## src/rtl/sap_pkg.sv

```systemverilog
// Shared SAP-1 control definitions: opcodes, T-states, control-word bits and words.
package sap_pkg;

  localparam int unsigned STATE_W = 6;
  localparam int unsigned OP_W    = 4;
  localparam int unsigned CON_W   = 12;

  // One-hot T-states as produced by ring_counter (bit0 = T1).
  typedef enum logic [STATE_W-1:0] {
    T1 = 6'b000001,
    T2 = 6'b000010,
    T3 = 6'b000100,
    T4 = 6'b001000,
    T5 = 6'b010000,
    T6 = 6'b100000
  } tstate_e;

  // Instruction-register opcodes; anything else decodes as NOP.
  localparam logic [OP_W-1:0] OP_LDA = 4'h0;
  localparam logic [OP_W-1:0] OP_ADD = 4'h1;
  localparam logic [OP_W-1:0] OP_SUB = 4'h2;
  localparam logic [OP_W-1:0] OP_OUT = 4'hE;
  localparam logic [OP_W-1:0] OP_HLT = 4'hF;

  // Bit positions inside the control word {Cp,Ep,Lm_n,CE_n,Li_n,Ei_n,La_n,Ea,Su,Eu,Lb_n,Lo_n}.
  localparam int unsigned CON_CP   = 11;
  localparam int unsigned CON_EP   = 10;
  localparam int unsigned CON_LM_N = 9;
  localparam int unsigned CON_CE_N = 8;
  localparam int unsigned CON_LI_N = 7;
  localparam int unsigned CON_EI_N = 6;
  localparam int unsigned CON_LA_N = 5;
  localparam int unsigned CON_EA   = 4;
  localparam int unsigned CON_SU   = 3;
  localparam int unsigned CON_EU   = 2;
  localparam int unsigned CON_LB_N = 1;
  localparam int unsigned CON_LO_N = 0;

  // Named control words (active-low loads/enables parked high in idle).
  localparam logic [CON_W-1:0] CW_IDLE    = 12'h3E3;
  localparam logic [CON_W-1:0] CW_FETCH1  = 12'h5E3; // Ep, Lm
  localparam logic [CON_W-1:0] CW_FETCH2  = 12'hBE3; // Cp
  localparam logic [CON_W-1:0] CW_FETCH3  = 12'h263; // CE, Li
  localparam logic [CON_W-1:0] CW_IR_MAR  = 12'h1A3; // Lm, Ei
  localparam logic [CON_W-1:0] CW_LDA_T5  = 12'h2C3; // CE, La
  localparam logic [CON_W-1:0] CW_ALU_T5  = 12'h2E1; // CE, Lb
  localparam logic [CON_W-1:0] CW_ADD_T6  = 12'h3C7; // La, Eu
  localparam logic [CON_W-1:0] CW_SUB_T6  = 12'h3CF; // La, Eu, Su
  localparam logic [CON_W-1:0] CW_OUT_T4  = 12'h3F2; // Ea, Lo

  // Ring successor of a T-state; anything unexpected restarts at T1.
  function automatic tstate_e next_phase(input tstate_e cur);
    case (cur)
      T1:      return T2;
      T2:      return T3;
      T3:      return T4;
      T4:      return T5;
      T5:      return T6;
      default: return T1;
    endcase
  endfunction

endpackage

```

## src/rtl/con_rom.sv

```systemverilog
// Combinational microcode table: T-state + opcode -> control word.
module con_rom
  import sap_pkg::*;
(
  input  logic [STATE_W-1:0] phase_i,
  input  logic [OP_W-1:0]    opcode_i,
  input  logic               idle_i,
  output logic [CON_W-1:0]   con_o
);

  // Word lookup; idle, non-one-hot or unknown phase parks on the idle word.
  always_comb begin
    con_o = CW_IDLE;
    if (!idle_i) begin
      case (phase_i)
        T1: con_o = CW_FETCH1;
        T2: con_o = CW_FETCH2;
        T3: con_o = CW_FETCH3;
        T4: begin
          case (opcode_i)
            OP_LDA, OP_ADD, OP_SUB: con_o = CW_IR_MAR;
            OP_OUT:                 con_o = CW_OUT_T4;
            default:                con_o = CW_IDLE;
          endcase
        end
        T5: begin
          case (opcode_i)
            OP_LDA:         con_o = CW_LDA_T5;
            OP_ADD, OP_SUB: con_o = CW_ALU_T5;
            default:        con_o = CW_IDLE;
          endcase
        end
        T6: begin
          case (opcode_i)
            OP_ADD:  con_o = CW_ADD_T6;
            OP_SUB:  con_o = CW_SUB_T6;
            default: con_o = CW_IDLE;
          endcase
        end
        default: con_o = CW_IDLE;
      endcase
    end
  end

endmodule

```

## src/rtl/control_sequencer.sv

```systemverilog
// SAP-1 control sequencer: microcode word output plus halt, ring-error and retire tracking.
module control_sequencer
  import sap_pkg::*;
#(
  parameter int unsigned CNT_W = 8
) (
  input  logic               clk,
  input  logic               clr_n,
  input  logic [STATE_W-1:0] state,
  input  logic [OP_W-1:0]    opcode,
  output logic [CON_W-1:0]   con,
  output logic               hlt,
  output logic               err,
  output logic [CNT_W-1:0]   instr_cnt
);

  logic             hlt_q, hlt_d;
  logic             err_q, err_d;
  tstate_e          phase_q, phase_d;
  logic [CNT_W-1:0] cnt_q, cnt_d;
  logic             halt_hit;
  logic             mismatch;

  // Control word straight from the current inputs; halt or error forces idle.
  con_rom u_con_rom (
    .phase_i  (state),
    .opcode_i (opcode),
    .idle_i   (hlt_q | err_q),
    .con_o    (con)
  );

  // Next-state: halt wins over a same-edge mismatch; error freezes phase and count.
  always_comb begin
    hlt_d    = hlt_q;
    err_d    = err_q;
    phase_d  = phase_q;
    cnt_d    = cnt_q;
    halt_hit = (state == T4) && (opcode == OP_HLT);
    mismatch = (state != phase_q);
    if (!hlt_q) begin
      if (halt_hit) begin
        hlt_d = 1'b1;
      end else if (mismatch) begin
        err_d = 1'b1;
      end
      if (!err_q) begin
        phase_d = next_phase(phase_q);
        if (state == T6) begin
          cnt_d = cnt_q + CNT_W'(1);
        end
      end
    end
  end

  // State registers with synchronous active-low clear taking priority.
  always_ff @(posedge clk) begin
    if (!clr_n) begin
      hlt_q   <= 1'b0;
      err_q   <= 1'b0;
      phase_q <= T1;
      cnt_q   <= '0;
    end else begin
      hlt_q   <= hlt_d;
      err_q   <= err_d;
      phase_q <= phase_d;
      cnt_q   <= cnt_d;
    end
  end

  assign hlt       = hlt_q;
  assign err       = err_q;
  assign instr_cnt = cnt_q;

endmodule

```

## config.mk

```make
export PLATFORM = ihp-sg13g2
export DESIGN_NAME = control_sequencer
export DESIGN_NICKNAME = d
export VERILOG_FILES = /design/src/rtl/sap_pkg.sv /design/src/rtl/con_rom.sv /design/src/rtl/control_sequencer.sv
export SDC_FILE = /design/constraint.sdc
export NUM_CORES = 1
export LEC_CHECK = 0
export ABC_CLOCK_PERIOD_IN_PS = 1500
export BUFFER_PORTS_ARGS = -buffer_cell sg13g2_buf_2
export CAP_MARGIN = 5
export CORE_ASPECT_RATIO = 1.1
export CORE_MARGIN = 20
export CORE_UTILIZATION = 40
export CTS_CLUSTER_DIAMETER = 30
export DETAILED_ROUTE_END_ITERATION = 10
export PLACE_DENSITY = 0.64
export SYNTH_ARGS = -nofsm -noshare
export SYNTH_HDL_FRONTEND = slang
export SYNTH_SLANG_ARGS = --single-unit
```

## constraint.sdc

```tcl
create_clock -name clk -period 1.5 [get_ports clk]
set_input_delay 0.45 -clock clk [delete_from_list [all_inputs] [get_ports clk]]
set_output_delay 0.45 -clock clk [all_outputs]
set_load 0.05 [all_outputs]
```

**After elaboration in Yosys (flattened, before gate mapping)**

Cells that the tools add are included.
Widths: inputs -> output; s select.

- Register bits: 16
- Bits of input ports: 12

- Reduce and logical (&&, ||, !) cells: 7
- Bitwise logic cells: 4
- Multiplexer cells: 8
- Equal/unequal tests: 16
- $add $sub $neg: 1

Operator list:

| cell | count |
|---|---|
| $pmux 12 s6 | 1 |
| $pmux 6 s5 | 1 |
| $pmux 10 s2 | 1 |
| $pmux 9 s2 | 1 |
| $eq 6x1->1 const B | 2 |
| $eq 6x2->1 const B | 2 |
| $eq 6x3->1 const B | 2 |
| $eq 6x4->1 const B | 2 |
| $eq 6x5->1 const B | 2 |
| $mux 12 | 1 |
| $pmux 6 s2 | 1 |
| $add 8x1->8 const B | 1 |
| $eq 4x4->1 const B | 2 |
| $eq 6x6->1 const B | 1 |
| $ne 6x6->1 | 1 |
| $reduce_and 3->1 | 2 |
| $eq 4x1->1 const B | 1 |
| $eq 4x2->1 const B | 1 |
| $logic_not 4->1 | 1 |
| $not 1->1 | 3 |
| $reduce_or 3->1 | 1 |
| $mux 1 | 2 |
| $reduce_and 2->1 | 1 |
| $reduce_or 2->1 | 1 |
| 2 further kinds | 2 |

**Longest topological paths before layout**

Gate-level depths: netlist of the first run.

- Word-level depth: 5
- Depth in mapped cells: 5

**Cells and area by module**

A second synthesis of the first run with hierarchy kept.

- Cells, all modules: 138
- Area total of the unflattened synthesis: 2024.7 um^2

Modules (own cells, without submodules):

| module | times used | area an instance (um^2) | cells an instance | sequential area each (um^2) |
|---|---|---|---|---|
| control_sequencer | 1 | 1647.3 | 101 | 783.8 |
| con_rom | 1 | 377.4 | 37 | 0.0 |

**Worst setup path after synthesis of the first run**

OpenSTA, ideal clock, no wires.

- Path kind: input to output
- Start: input port state[2]
- End: output port con[4]
- Buffers on the path: 0
- Arrival time: 1.534 ns
- Cell stages on the path: 4
- Slack: -0.484 ns
- Path through: nor3_1 -> and4_2 -> nand3_1 -> inv_1

- Cells in the longest elaborated chain, start to end: 3
- Elaborated cells on any way between the ends: 8
- Classes of those cells: eq/ne: 6; mux: 2

Ends and longest elaborated chain:

| item | RTL line | source |
|---|---|---|
| start, declared | control_sequencer.sv:9 | `input logic [STATE_W-1:0] state,` |
| $eq 6x6->1 (tied with other cells) | con_rom.sv:15 | `case (phase_i)` |
| $pmux 12 s6 * | con_rom.sv:15 |  |
| $mux 12 * | con_rom.sv:14 | `if (!idle_i) begin` |
| end, declared | control_sequencer.sv:11 | `output logic [CON_W-1:0] con,` |

Mark *: on every way between the ends. The rest lies on a longest branch, timed or not.

**Worst setup path after layout of the first run**

- Start: input port state[4]
- End: output port con[4]

The elaborated chain is that of the path after synthesis.

==> results of run 1 <==
[worst max-delay path: cells and delay by family]
kind	cells	cell delay [ns]
buffers and inverters	4	0.28
and+or+nand+nor	3	0.42
[sequential cells by signal (all words and copies together), names as in the netlist]
| register | cells |
|---|---|
| phase_q | 6 |
| instr_cnt | 8 |
| hlt | 1 |
| err | 1 |
[path summary, 6_finish.rpt]
kind                                       start                        end  slack, ns  cells after the start
worst max-delay path                    state[4]                     con[4]      -0.11                      7
worst min-delay path            err$_SDFFE_PN0P_           err$_SDFFE_PN0P_       0.35                      2
worst max register to register  err$_SDFFE_PN0P_  instr_cnt[7]$_SDFFE_PN0P_       0.22                     10
worst min register to register  err$_SDFFE_PN0P_           err$_SDFFE_PN0P_       0.35                      2
[layout make-up]
| cell class | count | area share [%] |
|---|---|---|
| Clock buffer | 7 | 1.94 |
| Inverter | 8 | 1.58 |
| Multi-Input combinational cell | 108 | 38.6 |
| Sequential cell | 16 | 25.5 |
| Tie cell | 16 | 3.76 |
| Timing Repair Buffer | 72 | 28.6 |
[layer usage]
layer	GRT usage, %	routed length, um	vias to the layer above
Metal5	0	3	-
Metal4	0	175	2
Metal3	8.14	2110	33
Metal2	15.7	2680	600
Metal1	-	-	657
[cell usage in the layout (no fill, tap or decap), drive strengths merged, types with 4 or more instances in the layout]
master,instances
a21oi,5
xor2,8
nor2b,8
nand4,6
a22oi,6
nand2,5
nor2,19
o21ai,6
inv,8
buf,79
or3,4
or2,4
and2,5
dfrbpq,16
nor4,8
tiehi,16
nor3,5
[timing repair]
item | CTS | global route
setup buffers | 7 | 2
gates resized for setup | 28 | 10
pin swaps | 11 | 7
setup endpoints to repair | 12 | 14
hold endpoints to repair | 0 | 0
[logic make-up after synthesis]
kind of cell,share of synthesized area [%]
AND/OR/NAND/NOR,35.7
multiplexers,2.70
other,0.360
AO/OA/AOI/OAI,10.8
XOR/XNOR,7.20
buffers and inverters,4.41
flip-flops,38.9
[power by group through the flow]
| stage | clock (uW) | sequential, uW | combinational (uW) |
|---|---|---|---|
| 2_1_floorplan | 0 | 598 | 54.1 |
| 3_3_place_gp | 0 | 597 | 99.4 |
| 3_5_place_dp | 0 | 598 | 102 |
| 4_1_cts | 187 | 589 | 121 |
| 5_1_grt | 212 | 588 | 135 |
| 6_report | 181 | 589 | 125 |
[through the flow]
| step | setup WS, ns | cells | util, % | total power [uW] | setup TNS, ns |
|---|---|---|---|---|---|
| 2_1_floorplan | -0.322 | 153 | - | 652 | -0.844 |
| 6_report | -0.105 | 227 | 67.6 | 895 | -0.486 |
| 5_1_grt | -0.132 | 227 | 67.6 | 935 | -1.06 |
| 4_1_cts | -0.0864 | 226 | 66.1 | 897 | -0.504 |
| 3_5_place_dp | -0.128 | 212 | 58.2 | 700 | -1.07 |
| 3_3_place_gp | -0.0888 | 212 | 58.2 | 697 | -0.751 |
==> metrics.log, run 1 <==
INFO  metric drtIter0Drc = 59
INFO  metric gpl.final_weighted_congestion = 0.474
INFO  metric placement_cell_area = 2660 um^2
INFO  metric share_seq_of_total_power = 65.8%
INFO  metric ffs_latches_synth = 16
INFO  metric n_antenna_cell = 0
INFO  metric fp-row-count = 18
INFO  metric drive_above_1_share = 29.1%
INFO  metric setup_cp_type = primary input to output port
INFO  metric postLayoutCellArea = 3090 um^2
INFO  metric cell_internal_pwr = 726 uW
INFO  metric drt_pre_antenna_iters = 4
INFO  metric hp-class = flop to flop
INFO  metric critical_path.slowest_cell = and4_2
INFO  metric power-per-cell-area = 290 nW/um^2
INFO  metric finClkSkew = between 0.003 and 0.004 ns
INFO  metric post-synth-top-area-cell = dfrbpq_1
INFO  metric critPathLaunchType = primary input
INFO  metric first_global_vias = 1263
INFO  metric worstPathRequired = approximately 1.1 ns
INFO  metric cts_max_level = 2
INFO  metric worst_skew_pair.late_latency = 0.19 ns
INFO  metric buffers_on_ports = 33
INFO  metric floorplan.initialDensity = 44.1%
INFO  metric gr-total-overflow = 0
INFO  metric cts_root_buffer = buf_2
INFO  metric arrival = 1.16 ns
INFO  metric total_leakage_power = 0.116 uW
INFO  metric setup_slack = -0.105 ns
INFO  metric remaining_drc_errors = 0
INFO  metric cts.reportedPaths.clkPinSlew = 0.05 ns
INFO  metric num-nets-final = about 240
INFO  metric track_usage = about 5.7%
INFO  metric combinational_share_of_power = between 10% and 20%
INFO  metric numCtsBuffers = 5
INFO  metric drtAntennaViolNets = 0
INFO  metric die_w = 108 um
INFO  metric hold_viol = 0
INFO  metric grt_max_degree = 9
INFO  metric grt_setup_unrepaired = yes
INFO  metric area_of_the_mapped_netlist = 2020 um^2
INFO  metric yosys.cell_types.count = 32
INFO  metric drv_fanout = 0
INFO  metric area_fraction_of_the_dominant_cell_type_after_synthesis = 38.9%
INFO  metric tritoncts = built
INFO  metric synth_top_flop_cell = dfrbpq_1
INFO  metric detail_route.wirelength = 4970 um
INFO  metric storage_cell_area = 787 um^2
INFO  metric clock_power_share = 20.2%
INFO  metric floorplan_die_area = 12300 um^2
INFO  metric min_period = approximately 1.6 ns
INFO  metric combined_area_of_the_multi_input_logic_cells = 1190 um^2
INFO  metric syn_area_per_cell = 14.6 um^2
INFO  metric cts-root-to-sink-buffers = 2
INFO  metric violations = setup timing
INFO  metric areaGrowthSynthToFinish = 53.2%
INFO  metric cp-end-kind = output port
INFO  metric top_level_ports = 34
INFO  metric power.switching_fraction = 18.9%
INFO  metric final_setup_violations = 12
INFO  metric wirelength_per_cell = 21.9 um
INFO  metric critical_path_peak_fanout = 4
INFO  metric worst_ir_drop_vdd = ~2.5 mV
INFO  metric synth.yosys.seq_area_share = between 30% and 40%
INFO  metric half_perimeter_wire_length_after_detailed_placement = 3720 um
INFO  metric run_status = finished with violations
INFO  metric cell_types_with_the_largest_area_share_after_synthesis = dfrbpq_1 (39%), nor2_1 (6.5%), xor2_1 (5.8%)
INFO  metric crit_chain = buf_16 > nor3_2 > and4_2 > nand3_1 > buf_4 > inv_4 > buf_8
INFO  metric slew_headroom = 90.9%
INFO  metric cap_violations = 0
INFO  metric coreArea = 4570 um^2
INFO  metric synthCells = between 100 and 150
INFO  metric tightestPinTransition = 0.227 ns
INFO  metric antenna_found_initial = 0
INFO  metric synthesis_warning_total = 1
INFO  metric max_freq = 623 MHz
INFO  metric net-switching-power = 169 uW
INFO  metric synth_most_common_cell = nor2_1
INFO  metric critPathMaxStageDelay = approximately 0.20 ns
INFO  metric cts_sinks = 16
INFO  metric maxSlewViolCount = 0
INFO  metric layout_worst_path_cycle_share = 107%
INFO  metric grt_pass1_wl = 7690 um
INFO  metric cts_hold_repair.buffers = 0
INFO  metric tapCellCount = 0
INFO  metric worst_hold_slack = 0.351 ns
INFO  metric detailroute.via_count = between 1000 and 1500
INFO  metric yosys-top-cells-count = nor2_1 (18), dfrbpq_1 (16), inv_1 (8), nor2b_1 (8), xor2_1 (8)
INFO  metric floorplan.die.height = ~110 um
INFO  metric detail_route.vias_per_cell = 5.69
INFO  metric nFillCells = 226
(Power assumes the default switching activity.)
==> run 2: changes to the inputs <==
- SYNTH_HIERARCHICAL: not set -> 1
==> run 2 against run 1 <==
  * Maximum frequency down 0.96%
  * Setup slack worse by 0.016 ns
  * The run still ends with setup timing unresolved
  * Highest routed layer is now Metal4
  * Register-to-register slack better by 0.25 ns
==> metrics.log, run 2 <==
INFO  metric run_status = finished with violations
INFO  metric violations = setup timing
INFO  metric track_usage = 5.46%
INFO  metric worstPathRequired = 1.05 ns
INFO  metric coreArea = 4830 um^2
INFO  metric num-nets-final = 234
INFO  metric floorplan_die_area = 12400 um^2
INFO  metric min_period = 1.62 ns
INFO  metric remaining_drc_errors = 0
INFO  metric first_global_vias = 1171
INFO  metric groute.layer.metal3.usage = roughly 8.5%
INFO  metric busiest_layer = Metal2
INFO  metric cp-end-kind = output port
INFO  metric half_perimeter_wire_length_after_detailed_placement = 3770 um
INFO  metric n_antenna_cell = 0
INFO  metric buffers_on_ports = 33
INFO  metric grt_max_degree = 9
INFO  metric areaGrowthSynthToFinish = 49.3%
INFO  metric crit_chain = buf_16 > or4_1 > buf_1 > buf_2 > nor2_2 > and2_2 > buf_8
INFO  metric gr-total-overflow = 0
INFO  metric drtAntennaViolNets = 0
INFO  metric synth_top_flop_cell = dfrbpq_1
INFO  metric worst_hold_slack = ~0.32 ns
INFO  metric critPathMaxStageDelay = 0.23 ns
INFO  metric grt_pass1_wl = around 7200 um
INFO  metric detailroute.via_count = 1214
INFO  metric globalRoutemetal2Util = 14.0%
INFO  metric cts_sinks = 16
INFO  metric arrival = 1.17 ns
INFO  metric detail_route.wirelength = 4750 um
INFO  metric hold_viol = 0
INFO  metric globalRoutemetal4Util = 0%
INFO  metric drtIter0Drc = 34
INFO  metric post-synth-top-area-cell = dfrbpq_1
INFO  metric setup_slack = -0.121 ns
INFO  metric total_leakage_power = 0.132 uW
INFO  metric slew_headroom = about nine tenths
INFO  metric cts_root_buffer = buf_4
INFO  metric worst_skew_pair.late_latency = 0.18 ns
INFO  metric layout_worst_path_cycle_share = 108%
INFO  metric critical_path_peak_fanout = 2
INFO  metric numCtsBuffers = 5
INFO  metric final_cell_mix = buf_1 (28), buf_2 (20), tiehi (16)
INFO  metric maxSlewViolCount = 0
INFO  metric ffs_latches_synth = 16
INFO  metric grt_setup_unrepaired = yes
INFO  metric worst_ir_drop_vdd = 3.60 mV
INFO  metric area_of_the_mapped_netlist = 2020 um^2
INFO  metric drv_fanout = 0
INFO  metric yosys-top-cells-count = dfrbpq_1 (16), nor2_1 (16), nor2b_1 (9), a21oi_1 (8), inv_1 (8)
INFO  metric final_common_cell = buf_1
INFO  metric finClkSkew = 0.00293 ns
INFO  metric cts-root-to-sink-buffers = 2
INFO  metric drive_above_1_share = 25.2%
INFO  metric max_freq = 617 MHz
INFO  metric floorplan.die.height = 115 um
INFO  metric die_w = 108 um
INFO  metric cts_max_level = 2
INFO  metric synthCells = 138
INFO  metric yosys.cell_types.count = 29
INFO  metric top_level_ports = 34
INFO  metric syn_area_per_cell = 14.7 um^2
INFO  metric synthesis_warning_total = 4
INFO  metric critPathLaunchType = primary input
INFO  metric critical_path.slowest_cell = or4_1
INFO  metric hp-class = flop to flop
INFO  metric setup_cp_type = primary input to output port
INFO  metric drt_pre_antenna_iters = 4
INFO  metric detail_route.vias_per_cell = 5.47
INFO  metric synth.yosys.seq_area_share = 38.7%
INFO  metric final_setup_violations = 12
INFO  metric floorplan.initialDensity = a little over two fifths
INFO  metric wirelength_per_cell = 21.4 um
INFO  metric tapCellCount = 0
INFO  metric cell_types_with_the_largest_area_share_after_synthesis = dfrbpq_1 (39%), nor2_1 (5.7%), xnor2_1 (5.0%)
INFO  metric area_fraction_of_the_dominant_cell_type_after_synthesis = 38.7%
INFO  metric cts.reportedPaths.clkPinSlew = roughly 0.040 ns
INFO  metric tightestPinTransition = 0.216 ns
INFO  metric power-per-cell-area = approximately 310 nW/um^2
INFO  metric largest_register_ffs = 8
INFO  metric tritoncts = built
INFO  metric antenna_found_initial = 0
INFO  metric final_core_util = 62.6%
INFO  metric fp-row-count = 19
INFO  metric gpl.final_weighted_congestion = 0.496
INFO  metric cap_violations = 0
-- run 2: path summary, 6_finish.rpt --
check                            start                        end  slack, ns  depth (start not counted)
max                           state[4]                    con[10]      -0.12                          7
min          instr_cnt[7]$_SDFFE_PN0P_  instr_cnt[7]$_SDFFE_PN0P_       0.32                          2
max reg2reg           err$_SDFFE_PN0P_    phase_q[1]$_SDFFE_PN0P_       0.47                          7
min reg2reg  instr_cnt[7]$_SDFFE_PN0P_  instr_cnt[7]$_SDFFE_PN0P_       0.32                          2
-- run 2: report_power, final --
group          total, uW  internal, uW  switching [uW]
clock                239           137             102
combinational        120          60.0            60.3
sequential           591           583            8.26
-- run 2: critical path, delay by kind of cell --
kind,cells,cell delay (ns)
AND/OR/NAND/NOR,3,0.41
buffers and inverters,4,0.32
-- run 2: cells by family after synthesis --
group,synth area share [%]
AND/OR/NAND/NOR,38.4
XOR/XNOR,7.89
other,0.358
flip-flops,38.7
AO/OA/AOI/OAI,10.0
multiplexers,1.79
buffers and inverters,2.87
-- run 2: final cells by class --
class	instances	area, um^2
fillers	256	1800
multi-input cells	111	1200
clock buffers	7	87.1
repair buffers	64	784
inverters	8	49.0
flip-flops and latches	16	787
tie cells	16	116
-- run 2: what timing repair did --
action / in CTS / in global routing
hold buffers: 0 / 0
pin swaps: 5 / 3
resized for setup: 25 / 5
endpoints found under the setup margin: 12 / 12
setup buffers: 1 / 4
-- run 2: metal layers --
metal,routed length (um),part of all wire (%)
Metal3,2100,44
Metal2,2580,54
Metal4,74,1.6
Metal5,0,0
-- run 2: through the flow --
step / setup TNS (ns) / worst slack [ns] / instances / instance area [um^2] / power (uW)
6_report: -0.985 / -0.121 / 222 / 3020 / 951
5_1_grt: -1.53 / -0.171 / 222 / 3020 / 989
4_1_cts: -0.804 / -0.0984 / 218 / 2970 / 954
3_5_place_dp: -1.19 / -0.145 / 210 / 2650 / 699
3_3_place_gp: -0.776 / -0.116 / 210 / 2650 / 694
2_1_floorplan: -0.389 / -0.225 / 153 / 2160 / 653
==> run 3: changes to the inputs <==
- CORE_AREA: not set -> 20 20 83 86
- CORE_ASPECT_RATIO: 1.1 -> not set
- CORE_MARGIN: 20 -> not set
- CORE_UTILIZATION: 40 -> not set
- DIE_AREA: not set -> 0 0 103 106
- PLACE_DENSITY: 0.64 -> 0.8
==> run 3 against run 2 <==
  * The flow still finishes with violations (setup timing)
  * Largest power group unchanged
  * Via count up 11%
  * Final cell count grew 2.3%
  * Flip-flop and latch count did not move
  * Setup slack got worse by 0.029 ns
  * Non-clock buffer count increased by 4
  * Register-to-register slack worse by 0.36 ns
  * Critical path depth shrank 2
  * Hold slack improved by 0.050 ns
  * Sequential power barely moved
  * Core utilization is 17 points higher
  * Clock skew increased by 0.0087 ns
  * Clock power decreased by 20%
==> metrics.log, run 3 (synthesis results as in run 2) <==
INFO  metric numCtsBuffers = 5
INFO  metric cts.reportedPaths.clkPinSlew = 0.06 ns
INFO  metric final_core_util = approximately 80%
INFO  metric remaining_drc_errors = 0
INFO  metric grt_pass1_wl = 8850 um
INFO  metric top_level_ports = 34
INFO  metric min-delay-start = instr_cnt[2]$_SDFFE_PN0P_
INFO  metric final_common_cell = buf_1
INFO  metric total_leakage_power = 0.0727 uW
INFO  metric critical_path.slowest_cell = or4_1
INFO  metric critPathLaunchType = primary input
INFO  metric gpl.final_weighted_congestion = around 0.50
INFO  metric timing.hold.worst_path_depth = 2
INFO  metric violations = setup timing
INFO  metric layout_worst_path_cycle_share = 110%
INFO  metric cts_sinks = 16
INFO  metric grt_max_degree = 9
INFO  metric first_global_vias = 1310
INFO  metric drt_pre_antenna_iters = 4
INFO  metric cts-root-to-sink-buffers = 2
INFO  metric max_freq = 606 MHz
INFO  metric drive_above_1_share = 25.6%
INFO  metric hp-class = flop to flop
INFO  metric placement_cell_area = ~2600 um^2
INFO  metric arrival = 1.20 ns
INFO  metric finClkSkew = 0.0117 ns
INFO  metric wirelength_per_cell = roughly 25 um
INFO  metric track_usage = 7.50%
INFO  metric die_w = 103 um
INFO  metric areaGrowthSynthToFinish = 48.7%
INFO  metric fp-row-count = 16
INFO  metric final_cell_mix = buf_1 (32), buf_2 (26), tiehi (16)
INFO  metric setup_slack = -0.149 ns
INFO  metric hold_viol = 0
INFO  metric postLayoutCellArea = about 3000 um^2
INFO  metric numPlacedInstances = 208
INFO  metric setup_cp_type = primary input to output port
INFO  metric crit-reg2reg-capture = instr_cnt[3]$_SDFFE_PN0P_
INFO  metric tapCellCount = 0
INFO  metric power.total = 906 uW
INFO  metric coreArea = between 3000 and 4000 um^2
INFO  metric reg2reg_slack = 0.11 ns
INFO  metric floorplan.die.height = 106 um
INFO  metric worst_hold_slack = around 0.37 ns
INFO  metric buffers_on_ports = 33
INFO  metric crit_chain = buf_16 > or4_1 > nor3_2 > and4_2 > buf_8
INFO  metric critical_path_peak_fanout = 3
INFO  metric tritoncts = built
INFO  metric detail_route.wirelength = 5620 um
INFO  metric tightestPinTransition = 0.224 ns
INFO  metric num-nets-final = 238
INFO  metric worst_ir_drop_vdd = 3.45 mV
INFO  metric final_setup_violations = 12
INFO  metric cts_root_buffer = buf_2
INFO  metric critPathMaxStageDelay = 0.24 ns
INFO  metric min_period = 1.65 ns
INFO  metric floorplan.initialDensity = 53.7%
INFO  metric drtAntennaViolNets = 0
INFO  metric hold-path-endpoint = instr_cnt[2]$_SDFFE_PN0P_
INFO  metric largest_register_ffs = 8
INFO  metric power-per-cell-area = 301 nW/um^2
INFO  metric worst_skew_pair.late_latency = between 0.15 and 0.2 ns
INFO  metric gr-total-overflow = 0
INFO  metric run_status = finished with violations
INFO  metric worstPathRequired = approximately 1.1 ns
INFO  metric finish.cell_count_without_fillers = 227
INFO  metric slew_headroom = 91.1%
INFO  metric detailroute.via_count = 1348
INFO  metric drv_fanout = 0
INFO  metric drtIter0Drc = 216
INFO  metric detail_route.vias_per_cell = 5.94
INFO  metric maxSlewViolCount = 0
INFO  metric n_antenna_cell = 0
INFO  metric cap_violations = 0
INFO  metric floorplan_die_area = 10900 um^2
INFO  metric worstReg2RegStart = hlt$_SDFF_PN0_
INFO  metric antenna_found_initial = 0
INFO  metric cts_max_level = 2
INFO  metric grt_setup_unrepaired = yes
INFO  metric cp-end-kind = output port
INFO  metric worst_r2r_path_depth = 12
INFO  metric half_perimeter_wire_length_after_detailed_placement = 3940 um
run 3: per-stage QoR:
step | setup WS, ns | TNS (ns)
2_1_floorplan | -0.225 | -0.389
3_3_place_gp | -0.121 | -0.679
3_5_place_dp | -0.144 | -0.982
4_1_cts | -0.0819 | -0.479
5_1_grt | -0.186 | -1.57
6_report | -0.149 | -0.857
run 3: timing repair:
item / 4_1_cts / 5_1_grt
hold buffers: 0 / 0
setup buffers: 11 / 3
setup endpoints to repair: 12 / 20
pin swaps: 7 / 4
gates cloned: 0 / 0
resized for setup: 26 / 6
run 3: final cells by class:
| class | count | area, um^2 |
|---|---|---|
| fill | 143 | 762 |
| clock buffer | 8 | 67.1 |
| timing repair buffer | 68 | 784 |
| sequential | 16 | 787 |
| multi-input combinational | 111 | 1210 |
| tie | 16 | 116 |
| inverter | 8 | 49.0 |
run 3: worst max-delay path by stage:
stage | from | endpoint | slack, ns | cells past startpoint
2_1_floorplan | state[4] | con[0] | -0.22 | 3
3_3_place_gp | state[4] | con[4] | -0.12 | 5
3_5_place_dp | state[4] | con[4] | -0.14 | 5
4_1_cts | state[4] | con[4] | -0.08 | 5
5_1_grt | state[4] | con[4] | -0.19 | 5
6_report | state[4] | con[4] | -0.15 | 5
run 3: layer usage:
layer   vias up  global-route usage [%]  routed length (um)
Metal1      664                       -                   -
Metal2      601                    22.3                3080
Metal3       83                    8.26                1820
Metal4        0                    1.93                 726
Metal5        -                       0                   0
run 3: worst max-delay path, delay by kind of cell:
| kind | cells | cell delay, ns |
|---|---|---|
| buffers and inverters | 2 | 0.15 |
| and+or+nand+nor | 3 | 0.59 |
run 3: where the power goes:
part	internal (uW)	switching, uW
Sequential	580	8.08
Clock	88.4	103
Combinational	60.6	65.9
Total	729	177
